**src/rtl/vthernet_pkg.sv**
```systemverilog
`default_nettype none
// ============================================================================
//  Module      : vthernet_pkg
//  Description : Shared receive-path types and default slot geometry.
//  Revision    : 1.0  initial release
// ============================================================================
package vthernet_pkg;

    localparam int DEF_SLOT_NUM   = 4;
    localparam int DEF_SLOT_BYTES = 2048;

    typedef enum logic [1:0] {
        IDLE = 2'd0,
        RECV = 2'd1,
        DROP = 2'd2
    } rx_state_t;

endpackage : vthernet_pkg
`default_nettype wire

```
**src/rtl/rx_slot_ring.sv**
```systemverilog
`default_nettype none
// ============================================================================
//  Module      : rx_slot_ring
//  Description : Slot ring bookkeeping: write/read slot pointers, committed
//                slot count, per-slot frame lengths and registered head status.
//  Revision    : 1.0  initial release
// ============================================================================
module rx_slot_ring
    import vthernet_pkg::*;
#(
    parameter  int SLOT_NUM   = DEF_SLOT_NUM,
    parameter  int SLOT_BYTES = DEF_SLOT_BYTES,
    localparam int SW         = $clog2(SLOT_NUM),
    localparam int BW         = $clog2(SLOT_BYTES),
    localparam int CW         = SW + 1,
    localparam int AW         = SW + BW
)(
    input  logic          clk,
    input  logic          rst,
    input  logic          commit,
    input  logic [BW:0]   commit_len,
    input  logic          release_req,
    output logic [SW-1:0] wr_slot,
    output logic          full,
    output logic          rx_avail,
    output logic [AW-1:0] head_base,
    output logic [BW:0]   head_len,
    output logic [SW:0]   slot_cnt
);

    logic [SW-1:0] r_wr_slot;
    logic [SW-1:0] r_rd_slot;
    logic [SW-1:0] w_rd_next;
    logic [CW-1:0] r_slot_cnt;
    logic [CW-1:0] w_cnt_next;
    logic [BW:0]   r_len [SLOT_NUM];
    logic          r_avail;
    logic [BW:0]   r_head_len;
    logic          w_release;

    assign w_release = release_req && (r_slot_cnt != '0);
    assign w_rd_next = w_release ? r_rd_slot + SW'(1) : r_rd_slot;

    always_comb begin
        w_cnt_next = r_slot_cnt;
        if (commit && !w_release) begin
            w_cnt_next = r_slot_cnt + CW'(1);
        end else if (!commit && w_release) begin
            w_cnt_next = r_slot_cnt - CW'(1);
        end
    end

    // Status is built from next-state values so it lands on the same edge as
    // the pointer update. The bypass covers a commit into a ring whose head
    // is the slot being written (empty ring, or release+commit at count 1).
    always_ff @(posedge clk) begin
        if (rst) begin
            r_wr_slot  <= '0;
            r_rd_slot  <= '0;
            r_slot_cnt <= '0;
            r_avail    <= 1'b0;
            r_head_len <= '0;
        end else begin
            if (commit) begin
                r_wr_slot <= r_wr_slot + SW'(1);
            end
            r_rd_slot  <= w_rd_next;
            r_slot_cnt <= w_cnt_next;
            r_avail    <= (w_cnt_next != '0);
            if (w_cnt_next == '0) begin
                r_head_len <= '0;
            end else if (commit && (r_wr_slot == w_rd_next)) begin
                r_head_len <= commit_len;
            end else begin
                r_head_len <= r_len[w_rd_next];
            end
        end
    end

    always_ff @(posedge clk) begin
        if (commit) begin
            r_len[r_wr_slot] <= commit_len;
        end
    end

    assign wr_slot   = r_wr_slot;
    assign full      = (r_slot_cnt == CW'(SLOT_NUM));
    assign rx_avail  = r_avail;
    assign head_base = {r_rd_slot, {BW{1'b0}}};
    assign head_len  = r_head_len;
    assign slot_cnt  = r_slot_cnt;

endmodule : rx_slot_ring
`default_nettype wire

```
**src/rtl/rx_slot_ctrl.sv**
```systemverilog
`default_nettype none
// ============================================================================
//  Module      : rx_slot_ctrl
//  Description : Receive frame FSM and registered memory write path feeding a
//                ring of fixed-size RX frame slots. Optional macro
//                RX_SLOT_DROP_CNT_EN enables the saturating dropped-frame count.
//  Revision    : 1.0  initial release
// ============================================================================
module rx_slot_ctrl
    import vthernet_pkg::*;
#(
    parameter  int SLOT_NUM   = DEF_SLOT_NUM,
    parameter  int SLOT_BYTES = DEF_SLOT_BYTES,
    localparam int SW         = $clog2(SLOT_NUM),
    localparam int BW         = $clog2(SLOT_BYTES),
    localparam int LW         = BW + 1,
    localparam int AW         = SW + BW
)(
    input  logic          wb_clk_i,
    input  logic          wb_rst_i,
    input  logic          rx_start_i,
    input  logic          rx_data_v_i,
    input  logic [7:0]    rx_data_i,
    input  logic          rx_end_i,
    input  logic          rx_abort_i,
    output logic          mem_we_o,
    output logic [AW-1:0] mem_waddr_o,
    output logic [7:0]    mem_wdata_o,
    input  logic          host_release_i,
    output logic          rx_avail_o,
    output logic [AW-1:0] head_base_o,
    output logic [BW:0]   head_len_o,
    output logic [SW:0]   slot_cnt_o,
    output logic [15:0]   drop_cnt_o
);

    localparam logic [BW:0] FULL_CNT = LW'(SLOT_BYTES);

    rx_state_t     r_state;
    logic [BW:0]   r_byte_cnt;
    logic [SW-1:0] w_wr_slot;
    logic          w_full;
    logic          w_data_in;
    logic          w_overflow;
    logic          w_wr_en;
    logic          w_commit;
    logic [BW:0]   w_final_len;

    assign w_data_in   = (r_state == RECV) && rx_data_v_i;
    assign w_overflow  = w_data_in && (r_byte_cnt == FULL_CNT);
    assign w_wr_en     = w_data_in && !w_overflow;
    assign w_final_len = r_byte_cnt + {{BW{1'b0}}, w_wr_en};
    assign w_commit    = (r_state == RECV) && rx_end_i && !rx_abort_i &&
                         !w_overflow && (w_final_len != '0);

    always_ff @(posedge wb_clk_i) begin
        if (wb_rst_i) begin
            r_state     <= IDLE;
            r_byte_cnt  <= '0;
            mem_we_o    <= 1'b0;
            mem_waddr_o <= '0;
            mem_wdata_o <= '0;
        end else begin
            mem_we_o <= w_wr_en;
            if (w_wr_en) begin
                mem_waddr_o <= {w_wr_slot, r_byte_cnt[BW-1:0]};
                mem_wdata_o <= rx_data_i;
            end
            case (r_state)
                IDLE: begin
                    if (rx_start_i) begin
                        r_byte_cnt <= '0;
                        r_state    <= w_full ? DROP : RECV;
                    end
                end
                RECV: begin
                    r_byte_cnt <= w_final_len;
                    if (rx_abort_i) begin
                        r_state <= IDLE;
                    end else if (w_overflow) begin
                        // An end arriving with the overflow byte closes the frame now.
                        r_state <= rx_end_i ? IDLE : DROP;
                    end else if (rx_end_i) begin
                        r_state <= IDLE;
                    end
                end
                DROP: begin
                    if (rx_end_i || rx_abort_i) begin
                        r_state <= IDLE;
                    end
                end
                default: r_state <= IDLE;
            endcase
        end
    end

    rx_slot_ring #(
        .SLOT_NUM   (SLOT_NUM),
        .SLOT_BYTES (SLOT_BYTES)
    ) u_ring (
        .clk         (wb_clk_i),
        .rst         (wb_rst_i),
        .commit      (w_commit),
        .commit_len  (w_final_len),
        .release_req (host_release_i),
        .wr_slot     (w_wr_slot),
        .full        (w_full),
        .rx_avail    (rx_avail_o),
        .head_base   (head_base_o),
        .head_len    (head_len_o),
        .slot_cnt    (slot_cnt_o)
    );

`ifdef RX_SLOT_DROP_CNT_EN
    logic        w_drop_evt;
    logic [15:0] r_drop_cnt;

    assign w_drop_evt = ((r_state == IDLE) && rx_start_i && w_full) ||
                        (w_overflow && !rx_abort_i);

    always_ff @(posedge wb_clk_i) begin
        if (wb_rst_i) begin
            r_drop_cnt <= '0;
        end else if (w_drop_evt && (r_drop_cnt != 16'hFFFF)) begin
            r_drop_cnt <= r_drop_cnt + 16'd1;
        end
    end

    assign drop_cnt_o = r_drop_cnt;
`else
    assign drop_cnt_o = 16'h0000;
`endif

endmodule : rx_slot_ctrl
`default_nettype wire

```
**config.mk**
```make
export PLATFORM = ihp-sg13g2
export DESIGN_NAME = rx_slot_ctrl
export DESIGN_NICKNAME = d
export VERILOG_FILES = /design/src/rtl/vthernet_pkg.sv /design/src/rtl/rx_slot_ring.sv /design/src/rtl/rx_slot_ctrl.sv
export SDC_FILE = /design/constraint.sdc
export NUM_CORES = 1
export LEC_CHECK = 0
export BUFFER_PORTS_ARGS = -buffer_cell sg13g2_buf_2
export CAP_MARGIN = 20
export CORE_MARGIN = 30
export CORE_UTILIZATION = 52
export CTS_CLUSTER_SIZE = 6
export DETAILED_ROUTE_END_ITERATION = 10
export PLACE_DENSITY = 0.78
export SETUP_SLACK_MARGIN = 0.1
export SLEW_MARGIN = 20
export SYNTH_ARGS = -nofsm -noshare
export SYNTH_HDL_FRONTEND = slang
export SYNTH_SLANG_ARGS = --single-unit
```
**constraint.sdc**
```tcl
create_clock -name wb_clk_i -period 1.5 [get_ports wb_clk_i]
set_clock_uncertainty 0.1 [all_clocks]
set_input_delay 0.3 -clock wb_clk_i [delete_from_list [all_inputs] [get_ports wb_clk_i]]
set_output_delay 0.3 -clock wb_clk_i [all_outputs]
set_load 0.05 [all_outputs]
```
==> impl_results.md, run 1 <==
- Failing checks: fanout limit, setup timing
- CTS max path bufs: 2
- Num CTS Buffers: 17
- RSZ-0062 raised after global routing: yes
- Peak VDD IR: 6.83 mV
- Drt pass-1 iters: 5
- Die area: approximately 0.039 mm^2
- Worst-skew pair later-pin latency: 0.35 ns
- CORE AREA: 0.0187 mm^2
- P&R area growth vs syn: 36.3%
- Starting density of the core: 53.0%
- Synth unique cells: 34
- Number of global-route vias before repair: ~4.7k
- Die span in x: ~200 um
- Setup slack after layout: -0.0544 ns
- Pins Over Slew Limit: 0
- Max-cap check violation count: 0
- Tapcells: 0
- Final hold viol count: 0
- Wirelength per Cell: 26.1 um
- Crit. End Element: flip-flop
- 1st-iter DRT viols: about 470
- Post-DP HPWL: between 15 and 20 mm
- Dpl cell area: between 0.01 and 0.015 mm^2
- Max Freq: 643 MHz
- Final core occ: between 70% and 80%
- Worst Reg-to-Reg Cells: 10
- Yosys warnings: 1
- # nets final: between 800 and 900
- Hold_sp: rx_data_i[3]
- Pin count of the biggest net entering global routing: 17
- DIE HEIGHT: 198 um
- Routability cong.: approximately 0.53
- Post-Syn Area per Cell: 17.1 um^2
- Post-route ant nets: 0
- Diode count: 0
- Initial antenna violation count: 0
- Setup violators final: 45
- Leakage power: 434 nW
- Hold Path Depth: 3
- Final setup TNS: -0.970 ns
- Rows: 36
- Required time worst endpoint: 1.62 ns
- PwrDens: 446 mW/mm^2
- Startpoint type of the worst setup path: flip-flop
- Hold Path Sink: mem_wdata_o[3]$_SDFFE_PP0P_
- Status: complete, but fails checks
- Synthesized cell area: 0.00993 mm^2
- Setup WS pre-CTS: -0.160 ns
- Drt via density: 5.61
- Share of layout cells above drive strength 1: between 20% and 30%
- Hold Path Class: in -> reg
- Register Area: 0.00512 mm^2
- Vias: 5013
- Ports: 82
- Fillers: around 770
- First-pass GRT wire length: around 32 mm
- # DRC: 0
- Reg-to-Reg Start: r_byte_cnt[2]$_SDFFE_PP0P_
- H-tree Lvls: 4
- Port bufs: 54
- Tmin final: 1.55 ns
- Clock sink count: 104
- GRT Util Overall: 7.14%
- Critical R2R Capture: u_ring.head_len[6]$_SDFF_PP0_
- Slew HR: just under 90%
- Fin crit share: 104%
- Worst Tran Pin Value: 0.322 ns
- Finished Cell Area: 0.0135 mm^2
- Final wirelength: 23.3 mm
- Area of the multi-input gates: 0.00435 mm^2
- Synth Instances: between 500 and 600
- Kind of critical path: reg -> reg
- Min Hold Slack: 0.0286 ns
- Gr ovfl total: 0
- Crit-path max FO: 7
- CTS tree: built
- Register bit total from synthesis: between 100 and 150
- Post-synthesis sequential area ratio: 51.3%
- CTS clock-pin slew for the worst setup and hold paths: 0.04 ns
- Top_reg_cell synth: dfrbpq_1
- Crit path DAT: 1.67 ns
- Clk root buf: buf_4
- FF-to-FF setup slack: -0.05 ns
- Max-fanout violation count: 1
cells in the mapped netlist (8+ instances only):
master / n / area, um^2
a21o_1: 12 / 152
a21oi_1: 49 / 445
a22oi_1: 16 / 174
and2_1: 16 / 145
buf_1: 56 / 406
buf_2: 17 / 154
dfrbpq_1: 104 / 5090
inv_1: 22 / 120
mux2_1: 51 / 925
nand2_1: 61 / 443
nand2b_1: 18 / 163
nand3_1: 19 / 172
nand4_1: 11 / 120
nor2_1: 26 / 189
nor2b_1: 10 / 90.7
o21ai_1: 37 / 336
xnor2_1: 10 / 145
xor2_1: 8 / 116
power by group:
| part | total [W] | switching (W) | internal (W) |
|---|---|---|---|
| sequential | 0.00380 | 0.0000154 | 0.00378 |
| combinational | 0.000657 | 0.000418 | 0.000239 |
| clock | 0.00158 | 0.000700 | 0.000875 |
how the worst max path moves through the flow:
stage,from,endpoint,slack (ns),cells after the start
3_5_place_dp,rx_data_v_i,u_ring.head_len[11]$_SDFF_PP0_,-0.16,9
3_3_place_gp,rx_data_v_i,u_ring.r_len[0][11]$_DFFE_PP_,-0.07,9
4_1_cts,r_byte_cnt[1]$_SDFFE_PP0P_,u_ring.r_len[0][11]$_DFFE_PP_,0.03,8
2_1_floorplan,rx_data_v_i,u_ring.r_len[1][4]$_DFFE_PP_,-0.02,10
5_1_grt,r_byte_cnt[2]$_SDFFE_PP0P_,u_ring.head_len[11]$_SDFF_PP0_,-0.17,10
6_report,r_byte_cnt[2]$_SDFFE_PP0P_,u_ring.head_len[6]$_SDFF_PP0_,-0.05,10
area by class of cell:
type,instances,area share [%]
clock buffer,24,3.27
clock inverter,8,0.322
inverter,22,0.952
multi-input combinational,372,32.2
sequential,104,37.8
tie,131,7.03
timing repair buffer,232,18.4
routing by layer:
| layer | vias up | wire length, um | global-route usage [%] |
|---|---|---|---|
| Metal3 | 254 | 8870 | 10.2 |
| Metal4 | 2 | 1740 | 0.0565 |
| Metal2 | 2258 | 12700 | 19.3 |
| Metal5 | - | 8 | 0 |
| Metal1 | 2499 | - | - |
metrics by stage:
step	cells	power, W
6_report	893	0.00603
4_1_cts	856	0.00593
2_1_floorplan	711	0.00424
3_3_place_gp	798	0.00435
5_1_grt	893	0.00620
3_5_place_dp	798	0.00436
registers in the layout (all words and copies together), names as in the netlist:
register / flops
r_state: 2
u_ring.wr_slot: 2
u_ring.rx_avail: 1
u_ring.r_len: 48
mem_waddr_o: 13
mem_we_o: 1
u_ring.slot_cnt: 3
u_ring.head_len: 12
u_ring.r_rd_slot: 2
mem_wdata_o: 8
r_byte_cnt: 12
repair_timing:
action	4_1_cts	5_1_grt
setup endpoints to repair	83	95
setup buffers	25	36
endpoints found under the hold margin	2	1
hold buffers	1	1
pin swaps	20	54
resized for setup	44	121
worst max-delay path: stages (launching register included):
cell	delay [ns]
dfrbpq_2	0.21
nor4_2	0.15
buf_2	0.12
nand4_1	0.13
buf_1	0.10
and4_1	0.11
nand4_1	0.07
nand3_1	0.14
buf_8	0.13
buf_1	0.08
a21oi_2	0.07
cells by family after synthesis:
family	Yosys count	synth area share [%]
AOI/OAI and AO/OA	116	11.4
xor gates and xnor gates	18	2.63
buffers and inverters	104	8.72
DFF	104	51.3
muxes	51	9.32
other	2	0.146
and+or+nand+nor	187	16.4
cell usage in the layout, fill, tap and decap left out, types with 10 or more instances in the layout:
cell type / count
nand2_1: 23
buf_1: 115
dfrbpq_1: 91
tiehi: 104
nand2_2: 38
dfrbpq_2: 13
buf_2: 89
a21o_1: 12
buf_8: 39
nand2b_1: 17
nand3_1: 19
a21oi_1: 16
a22oi_1: 16
mux2_1: 51
inv_1: 27
a21oi_2: 33
nand4_1: 11
and2_1: 16
xnor2_1: 10
nor2_1: 22
o21ai_1: 37
tielo: 27
No activity file was read; power rests on OpenSTA's default activity.
==> run 2: changes to the inputs <==
--- a/config.mk
+++ b/config.mk
@@ -5,13 +5,14 @@
 export SDC_FILE = /design/constraint.sdc
 export NUM_CORES = 1
 export LEC_CHECK = 0
+export ABC_AREA = 1
 export BUFFER_PORTS_ARGS = -buffer_cell sg13g2_buf_2
 export CAP_MARGIN = 20
 export CORE_MARGIN = 30
 export CORE_UTILIZATION = 52
 export CTS_CLUSTER_SIZE = 6
 export DETAILED_ROUTE_END_ITERATION = 10
-export PLACE_DENSITY = 0.78
+export PLACE_DENSITY = 0.79
 export SETUP_SLACK_MARGIN = 0.1
 export SLEW_MARGIN = 20
 export SYNTH_ARGS = -nofsm -noshare
==> run 2 against run 1 <==
Against the previous run:
- the run still ends with fanout limit, setup timing unresolved
- utilization rose by 5.7 points
- wire length up 26%
- combinational power rose to 3.0 times the previous value
- sequential cell count did not move
- setup slack got worse by 1.5 ns
- sequential share of layout area shrank 0.75 points
- global-route usage grew 1.7 points
- maximum frequency decreased by 49%
- sequential power grew 11%
- total power rose by 29%
- critical endpoint is now u_ring.head_len[1]$_SDFF_PP0_
- largest cell class unchanged
==> impl_results.md, run 2 <==
- CORE AREA: 0.0177 mm^2
- Post-Syn Area per Cell: 15.3 um^2
- Worst Tran Pin Value: between 0.4 and 0.5 ns
- Crit path DAT: 3.17 ns
- CTS clock-pin slew for the worst setup and hold paths: 0.04 ns
- Post-DP HPWL: around 15 mm
- Fillers: 601
- Reg with most FFs: u_ring.r_len
- Crit. End Element: flip-flop
- Pins Over Slew Limit: 0
- H-tree Lvls: 4
- Reg-to-Reg Start: r_byte_cnt[1]$_SDFFE_PP0P_
- Area of the multi-input gates: ~0.0037 mm^2
- Synth unique cells: 27
- Setup slack after layout: -1.54 ns
- Critical R2R Capture: u_ring.head_len[1]$_SDFF_PP0_
- Crit-path max FO: 8
- Starting density of the core: between 50% and 60%
- Synth top area share: 54.6%
- Count leader, synth: dfrbpq_1
- Register Area: ~0.005 mm^2
- Max FFs per register: 48
- PwrDens: approximately 570 mW/mm^2
- Gr ovfl total: 0
- Clk root buf: buf_4
- Yosys warnings: 1
- Status: complete, but fails checks
- DIE HEIGHT: 194 um
- Kind of critical path: reg -> reg
- P&R area growth vs syn: 47.3%
- Clock sink count: 104
- Die span in x: between 150 and 200 um
- RSZ-0062 raised after global routing: yes
- CTS tree: built
- Die area: 0.0376 mm^2
- Crit path top cell by count: nand2_2
- FF-to-FF setup slack: -1.54 ns
- Tmin final: 3.04 ns
- Max-fanout violation count: 1
- CTS max path bufs: 2
- Peak VDD IR: 15.2 mV
- Post-synthesis sequential area ratio: 54.6%
- Routability cong.: between 0.5 and 0.6
- CP max stage cell: dfrbpq_1
- Final wirelength: 29.4 mm
- Post-synth top cells: 104 x dfrbpq_1, 78 x nand2_1, 75 x a21oi_1
- Synth area leader: dfrbpq_1
- Num CTS Buffers: 17
- Leakage power: 376 nW
- Worst Reg-to-Reg Cells: 29
- Fin crit share: 203%
- Final core occ: a little under 80%
- Startpoint type of the worst setup path: flip-flop
- # nets final: 989
- Leading cell types by total area after synthesis: dfrbpq_1 55%, a21oi_1 7.3%, o21ai_1 6.6%, nand2_1 6.1%, nor2_1 4.7%
- Critical Path Max Stage Delay: 0.21 ns
- Share of layout cells above drive strength 1: 29.3%
- Setup violators final: 102
- Synthesized cell area: 0.00934 mm^2
- Final hold viol count: 0
- # DRC: 0
- Slew HR: 83.0%
- Ports: between 80 and 90
- Port bufs: 54
- Diode count: 0
- Max-cap check violation count: 0
- Finished Cell Area: 0.0138 mm^2
- Max Freq: 328 MHz
- Drt pass-1 iters: 5
- Post-route ant nets: 0
- First-pass GRT wire length: 37.2 mm
- Most frequent cells in the layout: 144 x buf_1, 104 x tiehi, 101 x dfrbpq_1
- Number of global-route vias before repair: roughly 5.4k
- Synth Instances: 609
- Register bit total from synthesis: 104
- Hold Path Class: in -> reg
- Worst-skew pair later-pin latency: 0.35 ns
- GRT Util Overall: between 8 and 9%
- Wirelength per Cell: 29.7 um
- Vias: between 5k and 6k
- Tapcells: 0
- Dpl cell area: 0.0115 mm^2
- Most common cell after layout, fill and taps aside: buf_1
- 1st-iter DRT viols: around 600
- Drt via density: approximately 6
- Worst setup path endpoint: u_ring.head_len[1]$_SDFF_PP0_
- Top flop regs: u_ring.r_len x48, mem_waddr_o x13
- Rows: 35
- Initial antenna violation count: 0
- Top_reg_cell synth: dfrbpq_1
- Pin count of the biggest net entering global routing: 17
- Required time worst endpoint: 1.62 ns
- CP startpoint: r_byte_cnt[1]$_SDFFE_PP0P_
- Failing checks: fanout limit, setup timing
## run 2: cell count changes after synthesis, moves of 7 or more
cell      previous run  this run
nand2_2              0        10
a21o_1              12         0
and2_1              16         2
nor2b_2              1         9
nand2b_1            18         1
o21ai_1             37        68
inv_1               22        62
buf_1               56        48
nand4_1             11         3
a21oi_1             49        75
nor2_1              26        61
mux2_1              51         0
nand2_1             61        78
buf_2               17        10
## run 2: how the worst min path moves through the flow
| stage | startpoint | endpoint | slack [ns] | depth (start not counted) |
|---|---|---|---|---|
| floorplan | u_ring.r_len[2][3]$_DFFE_PP_ | u_ring.r_len[2][3]$_DFFE_PP_ | 0.17 | 2 |
| global placement | mem_wdata_o[4]$_SDFFE_PP0P_ | mem_wdata_o[4]$_SDFFE_PP0P_ | 0.17 | 2 |
| detailed placement | mem_wdata_o[6]$_SDFFE_PP0P_ | mem_wdata_o[6]$_SDFFE_PP0P_ | 0.18 | 2 |
| CTS | wb_rst_i | u_ring.r_rd_slot[1]$_SDFF_PP0_ | 0.04 | 2 |
| global route | wb_rst_i | u_ring.r_rd_slot[1]$_SDFF_PP0_ | 0.003 | 2 |
| finish | wb_rst_i | u_ring.r_rd_slot[1]$_SDFF_PP0_ | 0.05 | 2 |
## run 2: worst max-delay path: cells and delay by family, from the launching register on
family                 cells  cell delay (ns)
buffers and inverters      6             0.57
and+or+nand+nor           23             2.03
DFF                        1             0.21
## run 2: cells by family (layout without fill, tap and decap cells)
group,count (synthesis),in the layout,synth area share (%)
other cells,2,131,0.155
buf+inv,127,376,9.29
flops,104,104,54.6
compound gates,162,162,16.1
xor+xnor,8,8,1.24
simple gates,206,206,18.7
## run 2: final cells by class
| cell class | count | share of cell area [%] |
|---|---|---|
| Clock inverter | 8 | 0.317 |
| Timing Repair Buffer | 278 | 22.6 |
| Clock buffer | 24 | 3.22 |
| Inverter | 66 | 2.95 |
| Multi-Input combinational cell | 376 | 26.9 |
| Sequential cell | 104 | 37.1 |
| Tie cell | 131 | 6.91 |
## run 2: what timing repair did
item                                    in CTS  in global routing
gates resized for setup                    119                 68
endpoints found under the setup margin      81                103
hold buffers                                 0                  0
pin swaps                                   11                 19
setup buffers                               67                 23
## run 2: routing by layer
layer | share of wire, % | track usage [%] | routed length [um] | vias up
Metal4 | 16 | 1.71 | 4710 | 21
Metal2 | 46 | 23.4 | 13600 | 2734
Metal5 | 0.42 | 0 | 124 | -
Metal3 | 37 | 11.8 | 10900 | 543
Metal1 | - | - | - | 2654
## run 2: power breakdown
| part | switching [W] | internal [W] | total (W) |
|---|---|---|---|
| Sequential | 0.0000828 | 0.00413 | 0.00422 |
| Combinational | 0.00121 | 0.000752 | 0.00197 |
| Clock | 0.000741 | 0.000875 | 0.00162 |
| Total | 0.00204 | 0.00576 | 0.00780 |
## run 2: per-stage QoR
stage / hold WS [ns] / power (W) / TNS (ns) / cells / worst slack [ns]
floorplan: 0.167 / 0.00538 / -41.02 / 738 / -0.759
global placement: 0.174 / 0.00583 / -56.25 / 865 / -0.922
detailed placement: 0.179 / 0.00588 / -66.66 / 865 / -1.09
CTS: 0.0367 / 0.00752 / -59.28 / 964 / -0.939
global route: 0.00323 / 0.00805 / -111.39 / 987 / -1.62
finish: 0.0519 / 0.00780 / -104.54 / 987 / -1.54
==> run 3: changes to the inputs <==
--- a/config.mk
+++ b/config.mk
@@ -8,7 +8,7 @@
 export ABC_AREA = 1
 export BUFFER_PORTS_ARGS = -buffer_cell sg13g2_buf_2
 export CAP_MARGIN = 20
-export CORE_MARGIN = 30
+export CORE_MARGIN = 20
 export CORE_UTILIZATION = 52
 export CTS_CLUSTER_SIZE = 6
 export DETAILED_ROUTE_END_ITERATION = 10
==> run 3 against run 2 <==
Against the previous run:
- the run still ends with fanout limit, setup timing unresolved
- clock-buffer cell count unchanged
- total power decreased by 1.4%
- hold slack improved by 0.0061 ns
- critical endpoint is now u_ring.head_len[5]$_SDFF_PP0_
- cell count decreased by 5.4%
==> impl_results.md, run 3 (same netlist as run 2, synthesis figures left out) <==
- Status: complete, but fails checks
- Failing checks: fanout limit, setup timing
- Die area: 0.0303 mm^2
- Final wirelength: ~25 mm
- Slew HR: a little under nine tenths
- Number of global-route vias before repair: 4833
- WL Metal3: between 9 and 10 mm
- Critical Path Max Stage Delay: 0.29 ns
- Fin crit share: 194%
- Rows: 34
- PwrDens: 577 mW/mm^2
- GRT Util Overall: 8.77%
- Drt pass-1 iters: 5
- Tmin final: 2.91 ns
- WL Metal2: approximately 13 mm
- CTS max path bufs: 2
- Max-fanout violation count: 1
- Dpl cell area: about 0.012 mm^2
- # nets final: 936
- Crit path top cell by count: nor2_2
- RSZ-0062 raised after global routing: yes
- Final hold viol count: 0
- Crit. End Element: flip-flop
- Die span in x: 174 um
- Crit-path max FO: 8
- Drt via density: between 5 and 6
- Setup slack after layout: -1.41 ns
- Reg with most FFs: u_ring.r_len
- Routability cong.: 0.545
- Post-DP HPWL: 14.8 mm
- Max-cap check violation count: 0
- Peak VDD IR: 11.8 mV
- Metal4 wire length: 2.66 mm
- Port bufs: 54
- Ports: around 80
- Post-route ant nets: 0
- Pin count of the biggest net entering global routing: 17
- Max Freq: 343 MHz
- Top flop regs: u_ring.r_len x48, mem_waddr_o x13
- Pins Over Slew Limit: 0
- Setup violators final: 77
- Clk root buf: buf_4
- Required time worst endpoint: 1.63 ns
- Crit path DAT: 3.04 ns
- Num CTS Buffers: 17
- 1st-iter DRT viols: 471
- Setup WS pre-CTS: -1.07 ns
- Hold Path Class: in -> reg
- First-pass GRT wire length: 30.9 mm
- DIE HEIGHT: 174 um
- Finished Cell Area: 0.0133 mm^2
- CP max stage cell: nand3_1
- Max FFs per register: 48
- Starting density of the core: 54.5%
- Top layer in use: Metal5
- Worst Tran Pin Value: around 0.37 ns
- Kind of critical path: reg -> reg
- Wirelength per Cell: 26.5 um
- H-tree Lvls: 4
- Total power: 0.00769 W
- Worst-skew pair later-pin latency: 0.34 ns
- Most frequent cells in the layout: 105 x buf_1, 104 x tiehi, 100 x dfrbpq_1
- Startpoint type of the worst setup path: flip-flop
- # DRC: 0
- Leakage power: 363 nW
- Initial antenna violation count: 0
- CTS tree: built
- Share of layout cells above drive strength 1: between 20% and 30%
- CTS clock-pin slew for the worst setup and hold paths: roughly 0.040 ns
- Tapcells: 0
- Most common cell after layout, fill and taps aside: buf_1
- Gr ovfl total: 0
- P&R area growth vs syn: 42.8%
- Clock sink count: 104
- Vias: 5527
- Diode count: 0
- CORE AREA: 0.0171 mm^2
run 3: repair_timing:
item / CTS / global route
hold buffers: 0 / 0
pin swaps: 14 / 35
resized for setup: 40 / 130
endpoints found under the setup margin: 81 / 94
setup buffers: 20 / 23
run 3: worst paths after layout:
| path | endpoint | startpoint | depth (start not counted) | slack, ns |
|---|---|---|---|---|
| min reg2reg | mem_wdata_o[7]$_SDFFE_PP0P_ | mem_wdata_o[7]$_SDFFE_PP0P_ | 2 | 0.19 |
| max | u_ring.head_len[5]$_SDFF_PP0_ | r_byte_cnt[10]$_SDFFE_PP0P_ | 27 | -1.41 |
| min | mem_wdata_o[3]$_SDFFE_PP0P_ | rx_data_i[3] | 3 | 0.06 |
| max reg2reg | u_ring.head_len[5]$_SDFF_PP0_ | r_byte_cnt[10]$_SDFFE_PP0P_ | 27 | -1.41 |
run 3: where the power goes:
group / internal (W) / switching (W)
sequential: 0.00413 / 0.0000804
clock: 0.000874 / 0.000738
combinational: 0.000710 / 0.00115
total: 0.00572 / 0.00197
run 3: per-layer routing:
layer | vias to the layer above | GRT usage, %
Metal4 | 19 | 0.0744
Metal1 | 2557 | -
Metal5 | - | 0
Metal3 | 401 | 12.8
Metal2 | 2550 | 23.5
run 3: cell type report:
cell class              count  area (um^2)
repair buffers            225         2690
tie cells                 131          951
clock buffers              24          443
inverters                  66          417
fillers                   614         3820
clock inverters             8         43.5
flip-flops and latches    104         5100
multi-input cells         376         3690
run 3: stage by stage:
step	TNS, ns	std cells	utilization, %	hold WS [ns]
floorplan	-41.02	738	-	0.167
CTS	-58.75	911	72.1	0.0437
finish	-88.86	934	77.8	0.0581
global placement	-56.75	859	67.2	0.173
detailed placement	-68.29	859	67.2	0.178
global route	-96.31	934	77.8	0.0432
run 3: worst max-delay path: cells and delay by family, from the launching register on:
family                 cells  cell delay (ns)
and+or+nand+nor           22             1.97
buffers and inverters      5             0.53
DFF                        1             0.22
